--- src/rtl/ir_pkg.sv ---
// Shared state encoding and protocol timing constants for the IR transmitter.
// FRAME_WAIT only exists when IR_REPEAT_EN is defined.
package ir_pkg;

  typedef enum logic [2:0] {
    IDLE,
    START,
    GAP,
    BIT,
    DONE
`ifdef IR_REPEAT_EN
    , FRAME_WAIT
`endif
  } ir_state_e;

  localparam int START_UNITS = 4;
  localparam int GAP_UNITS   = 1;
  localparam int ONE_UNITS   = 2;
  localparam int ZERO_UNITS  = 1;
  localparam int CMD_BITS    = 12;
  localparam int FRAME_UNITS = 75;
  localparam int REPEATS     = 3;

  // States during which the LED is driven with carrier.
  function automatic logic is_mark(input ir_state_e s);
    return (s == START) || (s == BIT);
  endfunction

endpackage

--- src/rtl/ir_carrier_gen.sv ---
// Square-wave carrier with CARRIER_HALF clocks per half period; a synchronous
// restart forces the carrier high with a fresh half period on the next cycle.
module ir_carrier_gen #(
  parameter int CARRIER_HALF = 337
) (
  input  logic clock,
  input  logic reset,
  input  logic restart,
  output logic carrier
);
  localparam int CW = (CARRIER_HALF > 1) ? $clog2(CARRIER_HALF) : 1;

  logic [CW-1:0] half_cnt;

  always_ff @(posedge clock or negedge reset) begin
    if (!reset) begin
      half_cnt <= '0;
      carrier  <= 1'b0;
    end else if (restart) begin
      half_cnt <= '0;
      carrier  <= 1'b1;
    end else if (half_cnt == CW'(CARRIER_HALF - 1)) begin
      half_cnt <= '0;
      carrier  <= ~carrier;
    end else begin
      half_cnt <= half_cnt + 1'b1;
    end
  end

endmodule

--- src/rtl/ir_transmitter.sv ---
// Pulse-distance IR transmitter: 4-unit start mark, then 12 bits LSB first,
// each a 1-unit space plus a 1- or 2-unit mark. IR_REPEAT_EN sends the frame 3 times.
module ir_transmitter
  import ir_pkg::*;
#(
  parameter int UNIT_CYCLES  = 16200,
  parameter int CARRIER_HALF = 337
) (
  input  logic        clock,
  input  logic        reset,
  input  logic        transmit,
  input  logic [11:0] move_command,
  output logic        ir_out,
  output logic        busy,
  output logic        done,
  output ir_state_e   state_dbg
);
  localparam int PW = $clog2(START_UNITS * UNIT_CYCLES);
  localparam int BW = $clog2(CMD_BITS + 1);

  ir_state_e           state, state_next;
  logic [PW-1:0]       phase_cnt, phase_last;
  logic [CMD_BITS-1:0] shift_q;
  logic [BW-1:0]       bit_cnt;
  logic                phase_end, last_bit, accept, restart, carrier;

  assign accept    = (state == IDLE) && transmit;
  assign phase_end = (phase_cnt == phase_last);
  assign last_bit  = (bit_cnt == BW'(CMD_BITS - 1));

`ifdef IR_REPEAT_EN
  localparam int FW = $clog2(FRAME_UNITS * UNIT_CYCLES);

  logic [FW-1:0]       frame_cnt;
  logic [1:0]          rep_cnt;
  logic [CMD_BITS-1:0] cmd_q;
  logic                frame_end, last_frame, next_frame;

  assign frame_end  = (frame_cnt == FW'(FRAME_UNITS * UNIT_CYCLES - 1));
  assign last_frame = (rep_cnt == 2'(REPEATS - 1));
  assign next_frame = (state == FRAME_WAIT) && frame_end;

  // Frame-start timer; cmd_q restores the word for each repeat.
  always_ff @(posedge clock or negedge reset) begin
    if (!reset) begin
      frame_cnt <= '0;
      rep_cnt   <= '0;
      cmd_q     <= '0;
    end else if (accept) begin
      frame_cnt <= '0;
      rep_cnt   <= '0;
      cmd_q     <= move_command;
    end else if (next_frame) begin
      frame_cnt <= '0;
      rep_cnt   <= rep_cnt + 1'b1;
    end else if (state != IDLE) begin
      frame_cnt <= frame_cnt + 1'b1;
    end
  end
`endif

  always_comb begin
    phase_last = '0;
    case (state)
      START:   phase_last = PW'(START_UNITS * UNIT_CYCLES - 1);
      GAP:     phase_last = PW'(GAP_UNITS * UNIT_CYCLES - 1);
      BIT:     phase_last = shift_q[0] ? PW'(ONE_UNITS * UNIT_CYCLES - 1)
                                       : PW'(ZERO_UNITS * UNIT_CYCLES - 1);
      default: phase_last = '0;
    endcase
  end

  always_ff @(posedge clock or negedge reset) begin
    if (!reset) state <= IDLE;
    else        state <= state_next;
  end

  // The space precedes each bit mark, so the frame ends on the last bit's mark.
  always_comb begin
    state_next = state;
    case (state)
      IDLE:  if (transmit) state_next = START;
      START: if (phase_end) state_next = GAP;
      GAP:   if (phase_end) state_next = BIT;
      BIT: begin
        if (phase_end) begin
          if (!last_bit) state_next = GAP;
`ifdef IR_REPEAT_EN
          else if (!last_frame) state_next = FRAME_WAIT;
`endif
          else state_next = DONE;
        end
      end
`ifdef IR_REPEAT_EN
      FRAME_WAIT: if (frame_end) state_next = START;
`endif
      DONE:    state_next = IDLE;
      default: state_next = IDLE;
    endcase
  end

  always_comb begin
    busy      = (state != IDLE);
    done      = (state == DONE);
    ir_out    = is_mark(state) && carrier;
    restart   = is_mark(state_next) && (state_next != state);
    state_dbg = state;
  end

  // Phase timer reloads on every state change, so it never exceeds the start mark.
  always_ff @(posedge clock or negedge reset) begin
    if (!reset) begin
      phase_cnt <= '0;
    end else if (state != state_next) begin
      phase_cnt <= '0;
    end else if ((state == START) || (state == GAP) || (state == BIT)) begin
      phase_cnt <= phase_cnt + 1'b1;
    end
  end

  always_ff @(posedge clock or negedge reset) begin
    if (!reset) begin
      shift_q <= '0;
      bit_cnt <= '0;
    end else if (accept) begin
      shift_q <= move_command;
      bit_cnt <= '0;
`ifdef IR_REPEAT_EN
    end else if (next_frame) begin
      shift_q <= cmd_q;
      bit_cnt <= '0;
`endif
    end else if ((state == BIT) && phase_end) begin
      shift_q <= shift_q >> 1;
      bit_cnt <= bit_cnt + 1'b1;
    end
  end

  ir_carrier_gen #(
    .CARRIER_HALF(CARRIER_HALF)
  ) u_carrier (
    .clock  (clock),
    .reset  (reset),
    .restart(restart),
    .carrier(carrier)
  );

endmodule

--- config.mk ---
export PLATFORM = ihp-sg13g2
export DESIGN_NAME = ir_transmitter
export DESIGN_NICKNAME = d
export VERILOG_FILES = /design/src/rtl/ir_pkg.sv /design/src/rtl/ir_carrier_gen.sv /design/src/rtl/ir_transmitter.sv
export SDC_FILE = /design/constraint.sdc
export NUM_CORES = 1
export LEC_CHECK = 0
export BUFFER_PORTS_ARGS = -buffer_cell sg13g2_buf_4
export CORE_ASPECT_RATIO = 1.4
export CORE_MARGIN = 20
export CORE_UTILIZATION = 30
export DETAILED_ROUTE_END_ITERATION = 8
export GPL_TIMING_DRIVEN = 0
export HOLD_SLACK_MARGIN = 0.06
export PLACE_DENSITY = 0.43
export RECOVER_POWER = 100
export SETUP_SLACK_MARGIN = 0.1
export SLEW_MARGIN = 20
export SYNTH_ARGS = -nofsm -noshare
export SYNTH_HDL_FRONTEND = slang
export SYNTH_HIERARCHICAL = 1
export SYNTH_SLANG_ARGS = --single-unit
--- constraint.sdc ---
create_clock -name clock -period 2.5 [get_ports clock]
set_input_delay 0.25 -clock clock [delete_from_list [all_inputs] [get_ports clock]]
set_output_delay 0.25 -clock clock [all_outputs]
set_load 0.03 [all_outputs]
--- ihp-sg13g2_excerpts/config.mk ---
# Excerpt of ihp-sg13g2/config.mk
# The design's config.mk overrides what is set with ?=.
export DONT_USE_CELLS += \
sg13g2_lgcp_1 \
sg13g2_sighold \
sg13g2_slgcp_1 \
sg13g2_dfrbp_2
export IO_PLACER_V ?= Metal2
export IO_PLACER_H ?= Metal3
export MIN_ROUTING_LAYER    ?= Metal2
export MAX_ROUTING_LAYER    ?= Metal5
--- ihp-sg13g2_excerpts/tech.lef ---
# Excerpt of ihp-sg13g2/lef/sg13g2_tech.lef
LAYER Metal1
  TYPE ROUTING ;
  DIRECTION HORIZONTAL ;
  PITCH 0.42 ;
  WIDTH 0.16 ;
END Metal1
LAYER Metal2
  TYPE ROUTING ;
  DIRECTION VERTICAL ;
  PITCH 0.48 ;
  WIDTH 0.20 ;
END Metal2
LAYER Metal3
  TYPE ROUTING ;
  DIRECTION HORIZONTAL ;
  PITCH 0.42 ;
  WIDTH 0.20 ;
END Metal3
LAYER Metal4
  TYPE ROUTING ;
  DIRECTION VERTICAL ;
  PITCH 0.48 ;
  WIDTH 0.20 ;
END Metal4
LAYER Metal5
  TYPE ROUTING ;
  DIRECTION HORIZONTAL ;
  PITCH 0.42 ;
  WIDTH 0.20 ;
END Metal5
# Excerpt of ihp-sg13g2/lef/sg13g2_stdcell.lef
SITE CoreSite
  CLASS CORE ;
  SIZE 0.48 BY 3.78 ;
END CoreSite
--- ihp-sg13g2_excerpts/setRC.tcl ---
# Excerpt of ihp-sg13g2/setRC.tcl
# kohm/um and pF/um, for estimates until the routed wires are extracted.
set_layer_rc -layer Metal2 -resistance 2.53519E-03 -capacitance 1.69121E-04
set_layer_rc -layer Metal3 -resistance 1.54329E-03 -capacitance 1.82832E-04
set_layer_rc -layer Metal4 -resistance 6.31424E-04 -capacitance 1.66454E-04
set_layer_rc -layer Metal5 -resistance 6.84051E-04 -capacitance 8.57431E-05
set_wire_rc -signal -resistance 2.07259E-03 -capacitance 1.73072E-04
set_wire_rc -clock -resistance 2.48603E-03 -capacitance 1.44812E-04
--- ihp-sg13g2_excerpts/cells.lib ---
/* Excerpt of the cell library that the flow read, with its values unchanged. Cells: for some kinds
   of gate, the type with the most instances after synthesis (run 1). It also covers part of the
   worst setup path after synthesis (run 1). Delay tables are given for some arcs of that path, cut
   to the rows and columns near its slews and loads. Everything else is left out. */
/* ihp-sg13g2/lib/sg13g2_stdcell_typ_1p20V_25C.lib */
library (sg13g2_stdcell_typ_1p20V_25C) {
  delay_model : table_lookup;
  capacitive_load_unit (1,pf);
  leakage_power_unit : "1pW";
  time_unit : "1ns";
  voltage_unit : "1V";
  nom_temperature : 25;
  nom_voltage : 1.2;
  operating_conditions (sg13g2_stdcell_typ_1p20V_25C) {
    process : 1;
    temperature : 25;
    voltage : 1.2;
  }
  lu_table_template (TIMING_DELAY_7x7ds1) {
    variable_1 : input_net_transition;
    variable_2 : total_output_net_capacitance;
  }
  cell (sg13g2_buf_1) {
    area : 7.2576;
    pin (X) {
      direction : "output";
      function : "A";
      timing () {
        related_pin : "A";
        timing_sense : positive_unate;
        timing_type : combinational;
        cell_rise (TIMING_DELAY_7x7ds1) {
          index_1 ("0.0186, 0.0966");
          index_2 ("0.0234, 0.039");
          values ( \
            "0.115315, 0.158891", \
            "0.149228, 0.192875" \
          );
        }
      }
    }
    pin (A) {
      direction : "input";
      capacitance : 0.00226339;
    }
  }
  cell (sg13g2_dfrbpq_1) {
    area : 48.9888;
    cell_leakage_power : 510.516;
    pin (Q) {
      direction : "output";
      function : "IQ";
      timing () {
        related_pin : "CLK";
        timing_sense : non_unate;
        timing_type : rising_edge;
        cell_rise (TIMING_DELAY_7x7ds1) {
          index_1 ("0.0186, 0.0966");
          index_2 ("0.039, 0.0648");
          values ( \
            "0.264872, 0.336742", \
            "0.303134, 0.374646" \
          );
        }
      }
    }
    pin (CLK) {
      direction : "input";
      capacitance : 0.00276968;
    }
    pin (D) {
      direction : "input";
      capacitance : 0.00141962;
    }
    pin (RESET_B) {
      direction : "input";
      capacitance : 0.00508666;
    }
    ff (IQ,IQN) {
      clear : "RESET_B'";
      clocked_on : "CLK";
      next_state : "D";
    }
  }
  cell (sg13g2_mux2_1) {
    area : 18.144;
    pin (X) {
      direction : "output";
      function : "(!S*A0)+(S*A1)";
      timing () {
        related_pin : "A1";
        timing_sense : positive_unate;
        timing_type : combinational;
        cell_rise (TIMING_DELAY_7x7ds1) {
          index_1 ("0.0186, 0.0966");
          index_2 ("0.001, 0.0234");
          values ( \
            "0.0739772, 0.147182", \
            "0.10688, 0.181721" \
          );
        }
      }
    }
    pin (A0) {
      direction : "input";
      capacitance : 0.00278055;
    }
    pin (A1) {
      direction : "input";
      capacitance : 0.00288461;
    }
    pin (S) {
      direction : "input";
      capacitance : 0.00505031;
    }
  }
  cell (sg13g2_nand4_1) {
    area : 10.8864;
    pin (Y) {
      direction : "output";
      function : "!(A*B*C*D)";
      timing () {
        related_pin : "D";
        timing_sense : negative_unate;
        timing_type : combinational;
        cell_fall (TIMING_DELAY_7x7ds1) {
          index_1 ("0.0966, 0.174");
          index_2 ("0.001, 0.0234");
          values ( \
            "0.108794, 0.289985", \
            "0.1265, 0.313436" \
          );
        }
      }
    }
    pin (A) {
      direction : "input";
      capacitance : 0.00287103;
    }
    pin (B) {
      direction : "input";
      capacitance : 0.00301034;
    }
    pin (C) {
      direction : "input";
      capacitance : 0.00302907;
    }
    pin (D) {
      direction : "input";
      capacitance : 0.00299934;
    }
  }
  cell (sg13g2_nor2_1) {
    area : 7.2576;
    cell_leakage_power : 82.9235;
    pin (Y) {
      direction : "output";
      function : "!(A+B)";
    }
    pin (A) {
      direction : "input";
      capacitance : 0.00304068;
    }
    pin (B) {
      direction : "input";
      capacitance : 0.00291906;
    }
  }
  cell (sg13g2_nor2b_2) {
    area : 12.7008;
    pin (Y) {
      direction : "output";
      function : "!(A+!B_N)";
      timing () {
        related_pin : "B_N";
        timing_sense : positive_unate;
        timing_type : combinational;
        cell_rise (TIMING_DELAY_7x7ds1) {
          index_1 ("0.0186, 0.0966");
          index_2 ("0.001, 0.0468");
          values ( \
            "0.0785573, 0.213982", \
            "0.116584, 0.252127" \
          );
        }
      }
    }
    pin (A) {
      direction : "input";
      capacitance : 0.00567165;
    }
    pin (B_N) {
      direction : "input";
      capacitance : 0.00268047;
    }
  }
  cell (sg13g2_o21ai_1) {
    area : 9.072;
    cell_leakage_power : 126.64;
    pin (Y) {
      direction : "output";
      function : "!((A1+A2)*B1)";
      timing () {
        related_pin : "A1";
        timing_sense : negative_unate;
        timing_type : combinational;
        cell_rise (TIMING_DELAY_7x7ds1) {
          index_1 ("0.0186, 0.0966, 0.174, 0.3294");
          index_2 ("0.001, 0.0234");
          values ( \
            "0.0668415, 0.223627", \
            "0.0953483, 0.256032", \
            "0.113884, 0.283765", \
            "0.14018, 0.334521" \
          );
        }
      }
    }
    pin (A1) {
      direction : "input";
      capacitance : 0.00337155;
    }
    pin (A2) {
      direction : "input";
      capacitance : 0.0033406;
    }
    pin (B1) {
      direction : "input";
      capacitance : 0.00320963;
    }
  }
}
-- Word-level counts from Yosys, hierarchy flattened
Index checks and enable logic that the tools add are counted.
- bits in latches: 0
- register bits after elaboration: 45
- bits of input ports: 15
- memories: 0
- output and inout bits: 6
- word-level logic and storage cells: 52
- bits in read-only memories: 0
- bits in writable memories: 0
- eq/ne operators: 11
- divide/modulo/power cells: 0
- multiply operators: 0
- reductions and logical operators: 13
- muxes and demuxes: 18
- shifts and indexed selects: 0
- bitwise gates (word level): 1
- add/subtract/negate cells: 3
- magnitude comparators: 0
- operators by type and width (kind ; count):
    $pmux 16 s3 ; 1
    $mux 16 ; 2
    $mux 12 ; 2
    $mux 9 ; 2
    $add 16x1->16 const B ; 1
    $eq 16x16->1 ; 1
    $mux 15 ; 1
    $mux 3 ; 5
    $pmux 3 s4 ; 1
    $add 9x1->9 const B ; 1
    $eq 3x2->1 const B ; 3
    $eq 9x9->1 const B ; 1
    $mux 4 ; 2
    $eq 3x1->1 const B ; 2
    $ne 3x3->1 ; 2
    $reduce_bool 2->1 ; 3
    $add 4x1->4 const B ; 1
    $eq 4x4->1 const B ; 1
    $logic_and 1x1->1 ; 4
    $logic_or 1x1->1 ; 4
    $eq 3x3->1 const B ; 1
    $logic_not 3->1 ; 1
    $reduce_bool 3->1 ; 1
    $mux 1 ; 2
    $not 1->1 ; 1

-- Logic depth before layout (Yosys ltp)
Gate-level depths: netlist (run 1).
- word-level depth: 9
- mapped depth: 10
- depth with buffers taken out: 7

-- Cells and area by module
Netlist (run 1), hierarchy kept.
- by module, submodules not included (module ; times used ; sequential area each (µm²) ; area an instance (µm²) ; cells an instance):
    ir_transmitter ; 1 ; 1714.6 ; 3660.9 ; 243
    ir_carrier_gen ; 1 ; 489.9 ; 874.5 ; 48

-- Least setup slack after synthesis (run 1)
No wires, ideal clock.
- path type: register to register
- start point: reg state[1] (netlist: state_dbg[1])
- end point: reg u_carrier.carrier
- buffers on the path: 3
- period minus slack after synthesis: 1.678 ns
- library setup time: 0.118 ns
- setup slack: 0.822 ns
- arrival time: 1.560 ns
- required time: 2.382 ns
- stages on the path, launching flop included: 11
- path through: dfrbpq_1 > buf_8 > nor2b_2 > nand4_1 > a22oi_1 > nand4_1 > buf_1 > o21ai_1 > buf_1 > nand2b_1 > mux2_1
- longest elaborated chain between the ends: 9
- elaborated cells on any way between the ends: 18
- those cells by class: 7 x eq/ne; 7 x mux; 4 x reduce/logical
- RTL lines (item ; line ; source):
    start: declaration ; ir_transmitter.sv:21 ; ir_state_e state, state_next;
    start signal: assignment ; ir_transmitter.sv:75 ; else state <= state_next;
    $eq 3x2->1 or $eq 3x1->1 (tied branches) ; ir_transmitter.sv:64, ir_transmitter.sv:81 ;
    $pmux 16 s3 ; ir_transmitter.sv:64 ; case (state)
    $eq 16x16->1 ; ir_transmitter.sv:28 ; assign phase_end = (phase_cnt == phase_last);
    $mux 3, on equally long branches ; ir_transmitter.sv:86, ir_transmitter.sv:83, ir_transmitter.sv:84 ;
    $pmux 3 s4 ; ir_transmitter.sv:81 ; case (state)
    $eq 3x1->1 or $eq 3x2->1 (tied branches) ; ir_pkg.sv:26 ; return (s == START) || (s == BIT);
    $logic_or 1x1->1 ; ir_pkg.sv:26 ;
    $logic_and 1x1->1 * ; ir_transmitter.sv:106 ; restart = is_mark(state_next) && (state_next != state);
    via restart ; ir_transmitter.sv:25 ; logic phase_end, last_bit, accept, restart, carrier;
    $mux 1 or $reduce_bool 2->1 (tied branches) ; n/a ;
    end signal: assignment ; ir_carrier_gen.sv:24 ; carrier <= ~carrier;
    end: declaration ; ir_carrier_gen.sv:9 ; output logic carrier
Mark *: on every way through the listed nets, which the timed path passes. The rest lies on a longest branch.
A chain may end at the register's enable or synchronous reset.

-- Final worst setup path (run 1)
- start point: reg state[0] (netlist: state_dbg[0])
- end point: reg u_carrier.half_cnt[6]
- longest elaborated chain between the ends: 9
- elaborated cells on any way between the ends: 17
- those cells by class: 7 x eq/ne; 7 x mux; 3 x reduce/logical
- RTL lines (item ; line ; source):
    $eq 3x2->1 or $eq 3x1->1 (tied branches) ; ir_transmitter.sv:64, ir_transmitter.sv:81 ;
    $pmux 16 s3 ; ir_transmitter.sv:64 ;
    $eq 16x16->1 ; ir_transmitter.sv:28 ;
    $mux 3, on equally long branches ; ir_transmitter.sv:86, ir_transmitter.sv:83, ir_transmitter.sv:84 ;
    $pmux 3 s4 ; ir_transmitter.sv:81 ;
    $eq 3x1->1 or $eq 3x2->1 (tied branches) ; ir_pkg.sv:26 ;
    $logic_or 1x1->1 ; ir_pkg.sv:26 ;
    $logic_and 1x1->1 * ; ir_transmitter.sv:106 ;
    via restart ; ir_transmitter.sv:25 ;
    $mux 9 * ; ir_carrier_gen.sv:19 ; end else if (restart) begin
    end signal: assignment ; ir_carrier_gen.sv:26 ; half_cnt <= half_cnt + 1'b1;
    end: declaration ; ir_carrier_gen.sv:13 ; logic [CW-1:0] half_cnt;
Marked as above.

-- The excerpt's cells in the synthesized netlist (run 1)
- instances and area (cell ; count ; area of all instances (µm²)):
    dfrbpq_1 ; 45 ; 2204.5
    nor2_1 ; 37 ; 268.5
    o21ai_1 ; 25 ; 226.8
    nand4_1 ; 14 ; 152.4
    buf_1 ; 10 ; 72.6
    mux2_1 ; 2 ; 36.3
    nor2b_2 ; 2 ; 25.4
    other types (24) ; 156 ; 1548.9
    total ; 291 ; 4535.4

-- Worst setup path after synthesis (run 1), arc by arc
No wires, ideal clock.
- path type: register to register
- launch clock arrival: 0.0000 ns
- arcs (cell ; timing arc ; transitions ; input transition (ns) ; load (pF) ; cell delay (ns) ; output arrival (ns)):
    dfrbpq_1 ; CLK->Q ; rise->rise ; 0.0000 ; 0.0443 ; 0.2705 ; 0.2705
    buf_8 ; A->X ; rise->rise ; 0.1868 ; 0.0300 ; 0.1331 ; 0.4036
    nor2b_2 ; B_N->Y ; rise->rise ; 0.0360 ; 0.0153 ; 0.1292 ; 0.5328
    nand4_1 ; D->Y ; rise->fall ; 0.0995 ; 0.0029 ; 0.1248 ; 0.6576
    a22oi_1 ; B1->Y ; fall->rise ; 0.0871 ; 0.0056 ; 0.1122 ; 0.7698
    nand4_1 ; B->Y ; rise->fall ; 0.0952 ; 0.0080 ; 0.1538 ; 0.9237
    buf_1 ; A->X ; fall->fall ; 0.1325 ; 0.0313 ; 0.1698 ; 1.0935
    o21ai_1 ; A1->Y ; fall->rise ; 0.1044 ; 0.0048 ; 0.1243 ; 1.2178
    buf_1 ; A->X ; rise->rise ; 0.0895 ; 0.0293 ; 0.1625 ; 1.3803
    nand2b_1 ; A_N->Y ; rise->rise ; 0.1276 ; 0.0029 ; 0.0996 ; 1.4799
    mux2_1 ; A1->X ; rise->rise ; 0.0294 ; 0.0014 ; 0.0799 ; 1.5598
- arrival time: 1.5598 ns
- required time: 2.3823 ns
- setup slack: 0.8225 ns

==> summary.md, run 1 <==
| Metric | Value |
|---|---|
| Status | finished clean |
| Crit end category | register |
| VDD IR max | 1.72 mV |
| Drt via density | around 6.3 |
| Clock transition at path regs | 30 ps |
| CP peak stage delay | 260 ps |
| Slowest CP cell | dfrbpq_1 |
| Reg2Reg Depth | 12 |
| Postcts setup bufs | 0 |
| Setup crit start kind | register |
| CP Cell Sequence | or2_1 -> buf_1 -> buf_1 -> a21oi_1 -> nor4_1 -> nand4_1 -> buf_1 -> buf_1 -> o21ai_1 -> buf_1 -> buf_1 -> nor3_1 |
| Die outline width | 144 µm |
| FILL cells | 967 |
| Placer Congestion | between 0.4 and 0.5 |
| Total global routing overflow | 0 |
| FF+latch area | 0.00220 mm² |
| Sw Ratio | between 10% and 20% |
| Htree depth | 3 |
| WP data arrival | 2190 ps |
| Post-synth cell types | 31 |
| Vias in the first global route | 2255 |
| Yosys top cell area share | 48.6% |
| I/O pin total | 21 |
| Wire length on Metal2 | ~5200 µm |
| Cell with the most instances after synthesis | dfrbpq_1 |
| Fraction of layout cells with a size suffix above 1 | 7.78% |
| Seq/Total Area, Yosys | 48.6% |
| Final Hold Fails | 0 |
| Core Util, Final | 35.6% |
| CP Data Required Time | 2550 ps |
| Post-cts hold buffer count | 0 |
| Fmax | 467 MHz |
| DRC Markers | 0 |
| Largest net degree at the start of global routing | 9 |
| Syn nets | 306 |
| Crit path depth | 12 |
| Mapped cell area | 0.00454 mm² |
| Pins over their fanout limit | 0 |
| Antenna Violating Nets Remaining | 0 |
| Power per cell area | 271 mW/mm² |
| Initial core utilization | ~31% |
| N_taps | 0 |
| Yosys warning count | 4 |
| Slew @ Worst Pin | 347 ps |
| Max-slew violation count | 0 |
| Core area | 0.0145 mm² |
| Synth Flop Type | dfrbpq_1 |
| Critical Path Most Common Cell | buf_1 |
| Metal3 wire len | approximately 3800 µm |
| Crit path kind | reg -> reg |
| Clock power share | 32.5% |
| Via count | about 2200 |
| # nets final | 361 |
| Hold Crit Class | in -> reg |
| Port buffer count | 20 |
| Mapped Cells | 291 |
| Total detailed-routing wirelength | 9190 µm |
| Global Route Usage Sum | 5.01% |
| Avg Cell Area, Syn | around 16 µm² |
| Initial antenna violation count | 0 |
| Synth area leader | dfrbpq_1 |
| Sequential Power Share | 65.5% |
| Net Switching | just over 0.2 mW |
| Final min period | 2140 ps |
| Drt pass-1 iters | 4 |
| Total negative slack | 0 ps |
| Die span in y | 185 µm |
| Worst Path Max Fanout | 8 |
| Comb power frac | 1.9% |
| PostCTS Resize Cnt | 0 |
| Clk buf depth | 2 |
| Initial drt markers | 98 |
| Slew headroom | a little under nine tenths |
| Hold path cells | 3 |
| Internal power | between 1 and 1.5 mW |
| Lkg Pwr | about 600 nW |
| Internal reg-to-reg setup slack | 360 ps |
| Delay-heaviest family, CP | buffers and inverters |
| Routed wl Metal4 | about 130 µm |
| Worst-skew pair later-pin latency | between 150 and 200 ps |
| Synth-to-Final Area Change | 14.0% |
| Final-report setup violation count | 0 |
| Hold wc startpoint | move_command[11] |
| Max Used Layer | Metal5 |
| RSZ-0062 raised after global routing | false |
| Maxcap violations | 0 |
| TritonCTS Sinks | 45 |
| Dominant cells by area after synthesis | dfrbpq_1 (49%), nor2_1 (5.9%), o21ai_1 (5.0%) |
| Period utilization | 85.7% |
| CTS buffer count | 9 |
| Clock skew | 4.96 ps |
| Number of synthesized register bits | 45 |
| Ant. Diodes | 0 |
| Routed len/inst | 26.5 µm |
| Die Area | 0.0267 mm² |
| Worst R2R Start | state_dbg[0] |
| Hold EP | shift_q[11] |
| Buf/Inv on CP | 6 |
| DP Wirelength | 6970 µm |
| Root Driver | buf_8 |
| RR Endpoint | u_carrier/half_cnt[6] |
| Multi-input gate area in the final layout | 0.00208 mm² |
| Commonest cells in the netlist | dfrbpq_1 (45), nor2_1 (37), o21ai_1 (25), inv_1 (21), a21oi_1 (18) |
| Num rows | 37 |
| CTS tree | done |
| First-pass GRT wire length | 14700 µm |
==> sequential cells by signal (all words and copies together), names as in the netlist <==
| register | cells |
|---|---|
| phase_cnt | 16 |
| shift_q | 12 |
| u_carrier/half_cnt | 9 |
| bit_cnt | 4 |
| state_dbg | 3 |
| u_carrier/carrier | 1 |
==> cell usage in the layout (no fill, tap or decap), types with 10 or more instances in the layout <==
master	synthesis	layout
nor2_1	37	37
inv_1	21	24
nand2_1	16	16
xor2_1	12	12
nand4_1	14	14
o21ai_1	25	25
buf_4	0	13
a22oi_1	16	16
buf_8	1	10
a21oi_1	18	18
dfrbpq_1	45	45
and2_1	16	16
buf_1	10	46
xnor2_1	11	11
==> area by class of cell <==
type	instances	share of cell area, %
flip-flops and latches	45	42.6
clock inverters	3	0.316
repair buffers	44	8.00
plain buffers	16	2.56
clock buffers	9	4.11
inverters	21	2.21
multi-input cells	209	40.2
==> kinds of logic after synthesis <==
family                 count (synthesis)  synth area share [%]
AO/OA/AOI/OAI                         62                  13.3
XOR/XNOR                              23                  7.36
buffers and inverters                 37                  5.64
flip-flops                            45                  48.6
multiplexers                           2                 0.800
AND/OR/NAND/NOR                      122                  24.2
==> metal layers <==
| metal | up-vias | GRT usage (%) |
|---|---|---|
| Metal5 | - | 0 |
| Metal4 | 2 | 0 |
| Metal3 | 31 | 7.62 |
| Metal2 | 988 | 13.0 |
| Metal1 | 1149 | - |
==> worst reg2reg max path, stage delays in order (launching register included) <==
cell and delay, ps:
dfrbpq_1 260, or2_1 110, buf_1 100, buf_1 170, a21oi_1 120, nor4_1 180
nand4_1 220, buf_1 140, buf_1 170, o21ai_1 160, buf_1 120, buf_1 180
nor3_1 80
==> stage by stage <==
stage | hold slack, ps | area, µm² | std cells | power [mW] | setup slack [ps]
6_report | 236 | 5170 | 347 | 1.40 | 357
5_1_grt | 227 | 5170 | 347 | 1.45 | 123
4_1_cts | 224 | 5210 | 345 | 1.42 | 257
3_5_place_dp | 293 | 4990 | 333 | 0.956 | 284
3_3_place_gp | 289 | 4830 | 311 | 0.952 | 479
2_1_floorplan | 278 | 4540 | 291 | 0.930 | 822
==> how the worst max path moves through the flow <==
stage | endpoint | startpoint | slack (ps)
3_5_place_dp | u_carrier/half_cnt[6] | state_dbg[1] | 280
4_1_cts | u_carrier/half_cnt[6] | state_dbg[1] | 260
6_report | u_carrier/half_cnt[6] | state_dbg[0] | 360
2_1_floorplan | u_carrier/carrier | state_dbg[1] | 820
3_3_place_gp | u_carrier/carrier | state_dbg[0] | 480
5_1_grt | u_carrier/half_cnt[6] | state_dbg[0] | 120
==> power by group through the flow <==
| stage | Sequential, mW | Clock [mW] | Combinational, mW |
|---|---|---|---|
| 6_report | 0.920 | 0.456 | 0.0270 |
| 5_1_grt | 0.919 | 0.502 | 0.0298 |
| 4_1_cts | 0.919 | 0.470 | 0.0284 |
| 3_5_place_dp | 0.927 | 0 | 0.0284 |
| 3_3_place_gp | 0.927 | 0 | 0.0250 |
| 2_1_floorplan | 0.928 | 0 | 0.00195 |
(Power assumes the default switching activity.)
==> run 2, diff against run 1 <==
--- a/config.mk
+++ b/config.mk
@@ -6,13 +6,15 @@
 export NUM_CORES = 1
 export LEC_CHECK = 0
 export BUFFER_PORTS_ARGS = -buffer_cell sg13g2_buf_4
+export CELL_PAD_IN_SITES_DETAIL_PLACEMENT = 1
+export CELL_PAD_IN_SITES_GLOBAL_PLACEMENT = 2
 export CORE_ASPECT_RATIO = 1.4
 export CORE_MARGIN = 20
 export CORE_UTILIZATION = 30
 export DETAILED_ROUTE_END_ITERATION = 8
 export GPL_TIMING_DRIVEN = 0
 export HOLD_SLACK_MARGIN = 0.06
-export PLACE_DENSITY = 0.43
+export PLACE_DENSITY = 0.61
 export RECOVER_POWER = 100
 export SETUP_SLACK_MARGIN = 0.1
 export SLEW_MARGIN = 20
==> summary.md, run 2 (synthesized netlist as in run 1, its figures left out) <==
| Metric | Value |
|---|---|
| Hold slack | 237 ps (+0.733 ps) |
| Drt pass-1 iters | 4 (unchanged) |
| Num rows | 37 (unchanged) |
| CP peak stage delay | 280 ps (+20 ps) |
| Total negative slack | 0 ps (unchanged) |
| Multi-input gate area in the final layout | 0.00207 mm² (-0.35%) |
| Routed len/inst | 28.1 µm (+6.2%) |
| Placed cell count | 333 (unchanged) |
| Initial core utilization | 31.3% (unchanged) |
| Clock skew | 4.95 ps (-0.0145 ps) |
| CP Cell Sequence | or2_1 -> buf_1 -> buf_1 -> a21oi_1 -> nor4_1 -> nand4_1 -> buf_1 -> buf_2 -> o21ai_1 -> buf_1 -> buf_2 -> nand2b_1 -> mux2_1 |
| DP Wirelength | 7440 µm (+6.8%) |
| Post-cts hold buffer count | 0 (unchanged) |
| Pins over their fanout limit | 0 (unchanged) |
| CTS tree | done |
| WP data arrival | 2230 ps (+40 ps) |
| Htree depth | 3 (unchanged) |
| Hold Crit Class | in -> reg |
| Die outline width | 144 µm (unchanged) |
| Die span in y | 185 µm (unchanged) |
| Max-slew violation count | 0 (unchanged) |
| DRC Markers | 0 (unchanged) |
| Slew headroom | 87.7% (+1.5 points) |
| CTS buffer count | 9 (unchanged) |
| Internal reg-to-reg setup slack | 330 ps (-20 ps) |
| Critical Path Most Common Cell | buf_1 |
| Hold wc startpoint | move_command[11] |
| Clock transition at path regs | 30 ps (about the same) |
| Net Switching | 0.207 mW (+2.2%) |
| Placer Congestion | 0.481 (-0.41%) |
| Final-report setup violation count | 0 (unchanged) |
| Reg2Reg Depth | 13 (+1) |
| Crit end category | register |
| Commonest non-fill, non-tap cell in the layout | dfrbpq_1 |
| Routed wl Metal4 | 177 µm (+35%) |
| VDD IR max | 2.19 mV (+28%) |
| Final min period | 2170 ps (+22.5 ps) |
| Largest net degree at the start of global routing | 9 (unchanged) |
| Period utilization | 86.6% (+0.90 points) |
| Slowest CP cell | dfrbpq_1 |
| Power per cell area | 272 mW/mm² (+0.24%) |
| Core area | 0.0145 mm² (unchanged) |
| Clk buf depth | 2 (unchanged) |
| Clock power share | 32.8% (+0.3 points) |
| Initial drt markers | 106 (+8.2%) |
| Design area | 0.00517 mm² (about the same) |
| Metal3 wire len | 3900 µm (+2.5%) |
| Antenna Violating Nets Remaining | 0 (unchanged) |
| Worst Setup SP | state_dbg[0] |
| Port buffer count | 20 (unchanged) |
| Setup crit start kind | register |
| Final Hold Fails | 0 (unchanged) |
| Post-Layout Cell Count | 347 (unchanged) |
| Ant. Diodes | 0 (unchanged) |
| Global Route Usage Sum | 5.34% (+0.34 points) |
| RSZ-0062 raised after global routing | false |
| RR Endpoint | u_carrier/carrier |
| Initial antenna violation count | 0 (unchanged) |
| Die Area | 0.0267 mm² (unchanged) |
| Core Util, Final | 35.7% (about the same) |
| N_taps | 0 (unchanged) |
| Lkg Pwr | 578 nW (-3.8%) |
| Most flop-heavy register | phase_cnt |
| Hold path cells | 3 (unchanged) |
| FILL cells | 1049 (+8.5%) |
| Commonest cells after routing, fill and taps aside | dfrbpq_1 (45), buf_1 (43), nor2_1 (37) |
| FF+latch area | 0.00220 mm² (unchanged) |
| TritonCTS Sinks | 45 (unchanged) |
| Hold EP | shift_q[11] |
| Sw Ratio | 14.7% (+0.27 points) |
| Via count | 2151 (-0.88%) |
| Synth-to-Final Area Change | 14.0% (about the same) |
| Sequential Power Share | 65.3% (-0.2 points) |
| Dpl cell area | 0.00499 mm² (unchanged) |
| Worst Path Max Fanout | 8 (unchanged) |
| Biggest regs | phase_cnt x16, shift_q x12, u_carrier/half_cnt x9 |
| First-pass GRT wire length | 15400 µm (+4.5%) |
| Comb power frac | 1.9% (about the same) |
| Root Driver | buf_8 |
| Drt via density | 6.20 (-0.88%) |
| CP Data Required Time | 2560 ps (about the same) |
| Worst-skew pair later-pin latency | 180 ps (about the same) |
| Slew @ Worst Pin | 309 ps (-37.6 ps) |
| Vias in the first global route | 2334 (+3.5%) |
| Status | finished clean |
| Maxcap violations | 0 (unchanged) |
| Total global routing overflow | 0 (unchanged) |
| Max FFs per register | 16 (unchanged) |
| Wire length on Metal2 | 5680 µm (+8.3%) |
| Internal power | 1.20 mW (about the same) |
| Fraction of layout cells with a size suffix above 1 | 8.36% (+0.58 points) |
| # nets final | 361 (unchanged) |
| Total detailed-routing wirelength | 9750 µm (+6.2%) |
| I/O pin total | 21 (unchanged) |
| Worst R2R Start | state_dbg[0] |
| Crit path kind | reg -> reg |
| Fmax | 462 MHz (-1.0%) |
-- run 2: cell types whose count changed in the layout (fill, tap and decap cells not counted) --
cell	before	now
buf_2	0	2
buf_1	46	43
buf_4	13	14
nor3_1	7	8
nor3_2	1	0
-- run 2: how the worst max path moves through the flow --
| stage | end | cells past startpoint |
|---|---|---|
| finish | u_carrier/carrier | 13 |
| global route | u_carrier/carrier | 13 |
| CTS | u_carrier/carrier | 13 |
| detailed placement | u_carrier/carrier | 13 |
| global placement | u_carrier/carrier | 9 |
| floorplan | u_carrier/carrier | 10 |
-- run 2: cell type report --
class,instances,share of cell area [%]
plain buffers,16,2.56
multi-input cells,209,40.0
inverters,21,2.21
flip-flops and latches,45,42.6
clock inverters,3,0.316
clock buffers,9,4.10
repair buffers,44,8.21
-- run 2: metrics by stage --
| stage | power [mW] | setup slack [ps] |
|---|---|---|
| floorplan | 0.930 | 822 |
| global placement | 0.952 | 455 |
| detailed placement | 0.956 | 158 |
| CTS | 1.42 | 135 |
| global route | 1.45 | 61.3 |
| finish | 1.41 | 335 |
-- run 2: metal layers --
metal	vias up	track usage [%]	part of all wire, %
Metal1	1144	-	-
Metal3	30	7.75	40
Metal4	0	0	1.8
Metal5	-	0	0
Metal2	977	14.3	58
-- run 2: critical path, delay by kind of cell, from the launching register on --
kind | cells | cell delay, ps
buffers and inverters | 6 | 800
and+or+nand+nor | 4 | 630
DFF | 1 | 280
AOI/OAI and AO/OA | 2 | 250
muxes | 1 | 90
-- run 2: power groups by stage --
stage	sequential [mW]	clock, mW	combinational, mW
after CTS	0.919	0.473	0.0284
after floorplan	0.928	0	0.00195
after global placement	0.927	0	0.0251
after global routing	0.919	0.499	0.0298
after detailed placement	0.927	0	0.0284
final	0.920	0.461	0.0267
-- run 2: repair_timing --
item | CTS | global route
gates resized for setup | 0 | 3
setup endpoints to repair | 0 | 8
setup buffers | 0 | 2
==> run 3, diff against run 2 <==
--- a/config.mk
+++ b/config.mk
@@ -9,7 +9,6 @@
 export CELL_PAD_IN_SITES_DETAIL_PLACEMENT = 1
 export CELL_PAD_IN_SITES_GLOBAL_PLACEMENT = 2
 export CORE_ASPECT_RATIO = 1.4
-export CORE_MARGIN = 20
 export CORE_UTILIZATION = 30
 export DETAILED_ROUTE_END_ITERATION = 8
 export GPL_TIMING_DRIVEN = 0
==> summary.md, run 3 (synthesized netlist as in run 1, its figures left out) <==
| Metric | Value |
|---|---|
| Initial drt markers | 99 (-6.6%) |
| Worst Path Max Fanout | 8 (unchanged) |
| CP Cell Sequence | or2_1 -> buf_1 -> buf_1 -> nand4_1 -> o21ai_1 -> nand4_1 -> buf_1 -> buf_2 -> o21ai_1 -> buf_1 -> buf_2 -> nand2b_1 -> mux2_1 |
| Metal3 usage | 7.84% (+0.091 points) |
| Num rows | 38 (+2.7%) |
| I/O pin total | 21 (unchanged) |
| Htree depth | 3 (unchanged) |
| Initial core utilization | 30.6% (-0.68 points) |
| Internal power | 1.20 mW (about the same) |
| Drt pass-1 iters | 4 (unchanged) |
| Clock skew | 3.45 ps (-1.50 ps) |
| DP Wirelength | 7310 µm (-1.7%) |
| Clock transition at path regs | 30 ps (about the same) |
| FILL cells | 1092 (+4.1%) |
| Crit end category | register |
| Max FFs per register | 16 (unchanged) |
| Clk buf depth | 2 (unchanged) |
| Largest net degree at the start of global routing | 9 (unchanged) |
| Max-slew violation count | 0 (unchanged) |
| Buf/Inv on CP | 6 (unchanged) |
| Crit path depth | 13 (unchanged) |
| Lkg Pwr | 594 nW (+2.9%) |
| Pins over their fanout limit | 0 (unchanged) |
| Hold wc startpoint | move_command[11] |
| Comb power frac | 1.9% (about the same) |
| Metal4 global-route usage | 0% (unchanged) |
| Slowest CP cell | dfrbpq_1 |
| N_taps | 0 (unchanged) |
| DRC Markers | 0 (unchanged) |
| Period utilization | 87.1% (+0.53 points) |
| Die span in y | 180 µm (-2.7%) |
| Setup crit start kind | register |
| Synth-to-Final Area Change | 14.2% |
| Hold slack | 229 ps (-7.69 ps) |
| Placer Congestion | 0.478 (-0.62%) |
| Multi-input gate area in the final layout | 0.00208 mm² (+0.35%) |
| CTS buffer count | 9 (unchanged) |
| Maxcap violations | 0 (unchanged) |
| RSZ-0062 raised after global routing | false |
| Final Hold Fails | 0 (unchanged) |
| TritonCTS Sinks | 45 (unchanged) |
| CTS tree | done |
| RR Endpoint | u_carrier/carrier |
| First-pass GRT wire length | 15400 µm (+0.14%) |
| Via count | 2168 (+0.79%) |
| GR peak layer | Metal2 |
| Worst Setup SP | state_dbg[0] |
| Die Area | 0.0251 mm² (-6.1%) |
| Final min period | 2180 ps (+13.4 ps) |
| Critical Path Most Common Cell | buf_1 |
| WP data arrival | 2240 ps (about the same) |
| Metal2 GRT Util | 15.1% (+0.81 points) |
| VDD IR max | 1.33 mV (-39%) |
| Port buffer count | 20 (unchanged) |
| Status | finished clean |
| Dpl cell area | 0.00499 mm² (unchanged) |
| CP Data Required Time | 2560 ps (about the same) |
| Total global routing overflow | 0 (unchanged) |
| Fmax | 459 MHz (-0.61%) |
| Crit path kind | reg -> reg |
| Slew @ Worst Pin | 324 ps (+14.6 ps) |
| Power per cell area | 273 mW/mm² (+0.23%) |
| Slew headroom | 87.1% (-0.58 points) |
| Worst R2R Start | state_dbg[0] |
| Routed len/inst | 27.7 µm (-1.6%) |
| Hold Crit Class | in -> reg |
| Core Util, Final | 34.9% (-0.73 points) |
| Crit path to | u_carrier/carrier |
| Antenna Violating Nets Remaining | 0 (unchanged) |
| Net Switching | 0.212 mW (+2.5%) |
| Worst-skew pair later-pin latency | 180 ps (about the same) |
| Root Driver | buf_8 |
| Biggest regs | phase_cnt x16, shift_q x12, u_carrier/half_cnt x9 |
| Commonest cells after routing, fill and taps aside | buf_1 (45), dfrbpq_1 (45), nor2_1 (37) |
| Core area | 0.0148 mm² (+2.2%) |
| Drt via density | 6.23 (+0.50%) |
| Die outline width | 139 µm (-3.5%) |
| Delay-heaviest family, CP | buffers and inverters |
| Reg2Reg Depth | 13 (unchanged) |
| Final-report setup violation count | 0 (unchanged) |
| Global Route Usage Sum | 5.52% (+0.18 points) |
| Sw Ratio | 15.0% (+0.31 points) |
| Total detailed-routing wirelength | 9620 µm (-1.3%) |
| Sequential Power Share | 65.1% (-0.2 points) |
| Internal reg-to-reg setup slack | 320 ps (about the same) |
| FF+latch area | 0.00220 mm² (unchanged) |
| CP peak stage delay | 270 ps (about the same) |
| Total power | 1.41 mW (+0.37%) |
| Total negative slack | 0 ps (unchanged) |
| Most flop-heavy register | phase_cnt |
| Fraction of layout cells with a size suffix above 1 | 8.33% (-0.024 points) |
| # nets final | 362 (+0.28%) |
| Initial antenna violation count | 0 (unchanged) |
| Vias in the first global route | 2326 (-0.34%) |
| Design area | 0.00518 mm² (+0.14%) |
| Ant. Diodes | 0 (unchanged) |
| Clock power share | 33.0% (+0.2 points) |
==> run 3: cell count changes in the layout (fill, tap and decap cells not counted), sizes merged <==
cell,previous run,this run
buf,69,70
==> run 3: timing repair <==
item / CTS / global route
hold endpoints to repair: 0 / 0
hold buffers: 0 / 0
endpoints found under the setup margin: 0 / 8
resized for setup: 0 / 3
setup buffers: 0 / 3
==> run 3: area by class of cell <==
cell class              count  share of cell area, %
plain buffers              16                   2.56
clock buffers               9                   4.10
inverters                  21                   2.21
multi-input cells         209                   40.1
flip-flops and latches     45                   42.6
clock inverters             3                  0.315
repair buffers             45                   8.20
==> run 3: worst reg2reg max path: stages, from the launching register on <==
cell and delay (ps):
dfrbpq_1 270, or2_1 110, buf_1 100, buf_1 180
nand4_1 170, o21ai_1 160, nand4_1 210, buf_1 140
buf_2 140, o21ai_1 130, buf_1 130, buf_2 140
nand2b_1 90, mux2_1 90
==> run 3: power by group through the flow <==
stage / clock, mW / sequential [mW] / combinational [mW]
final: 0.466 / 0.919 / 0.0270
after global routing: 0.506 / 0.919 / 0.0302
after CTS: 0.475 / 0.919 / 0.0284
after detailed placement: 0 / 0.927 / 0.0282
after global placement: 0 / 0.927 / 0.0249
after floorplan: 0 / 0.928 / 0.00195
==> run 3: worst min-delay path by stage <==
stage                        to  slack [ps]  cells after the start
floorplan           shift_q[10]         280                      2
global placement     shift_q[8]         290                      2
detailed placement  shift_q[11]         300                      2
CTS                 shift_q[11]         220                      3
global route         shift_q[3]         230                      3
finish              shift_q[11]         230                      3
==> run 3: routing by layer <==
| metal | vias up | routed length (µm) |
|---|---|---|
| Metal1 | 1143 | - |
| Metal2 | 1018 | 5690 |
| Metal3 | 7 | 3900 |
| Metal4 | 0 | 36 |
| Metal5 | - | 0 |
==> run 3: through the flow <==
step | setup slack [ps] | instances
after global routing | 102 | 348
after floorplan | 822 | 291
final | 321 | 348
after detailed placement | 139 | 333
after CTS | 114 | 345
after global placement | 450 | 311
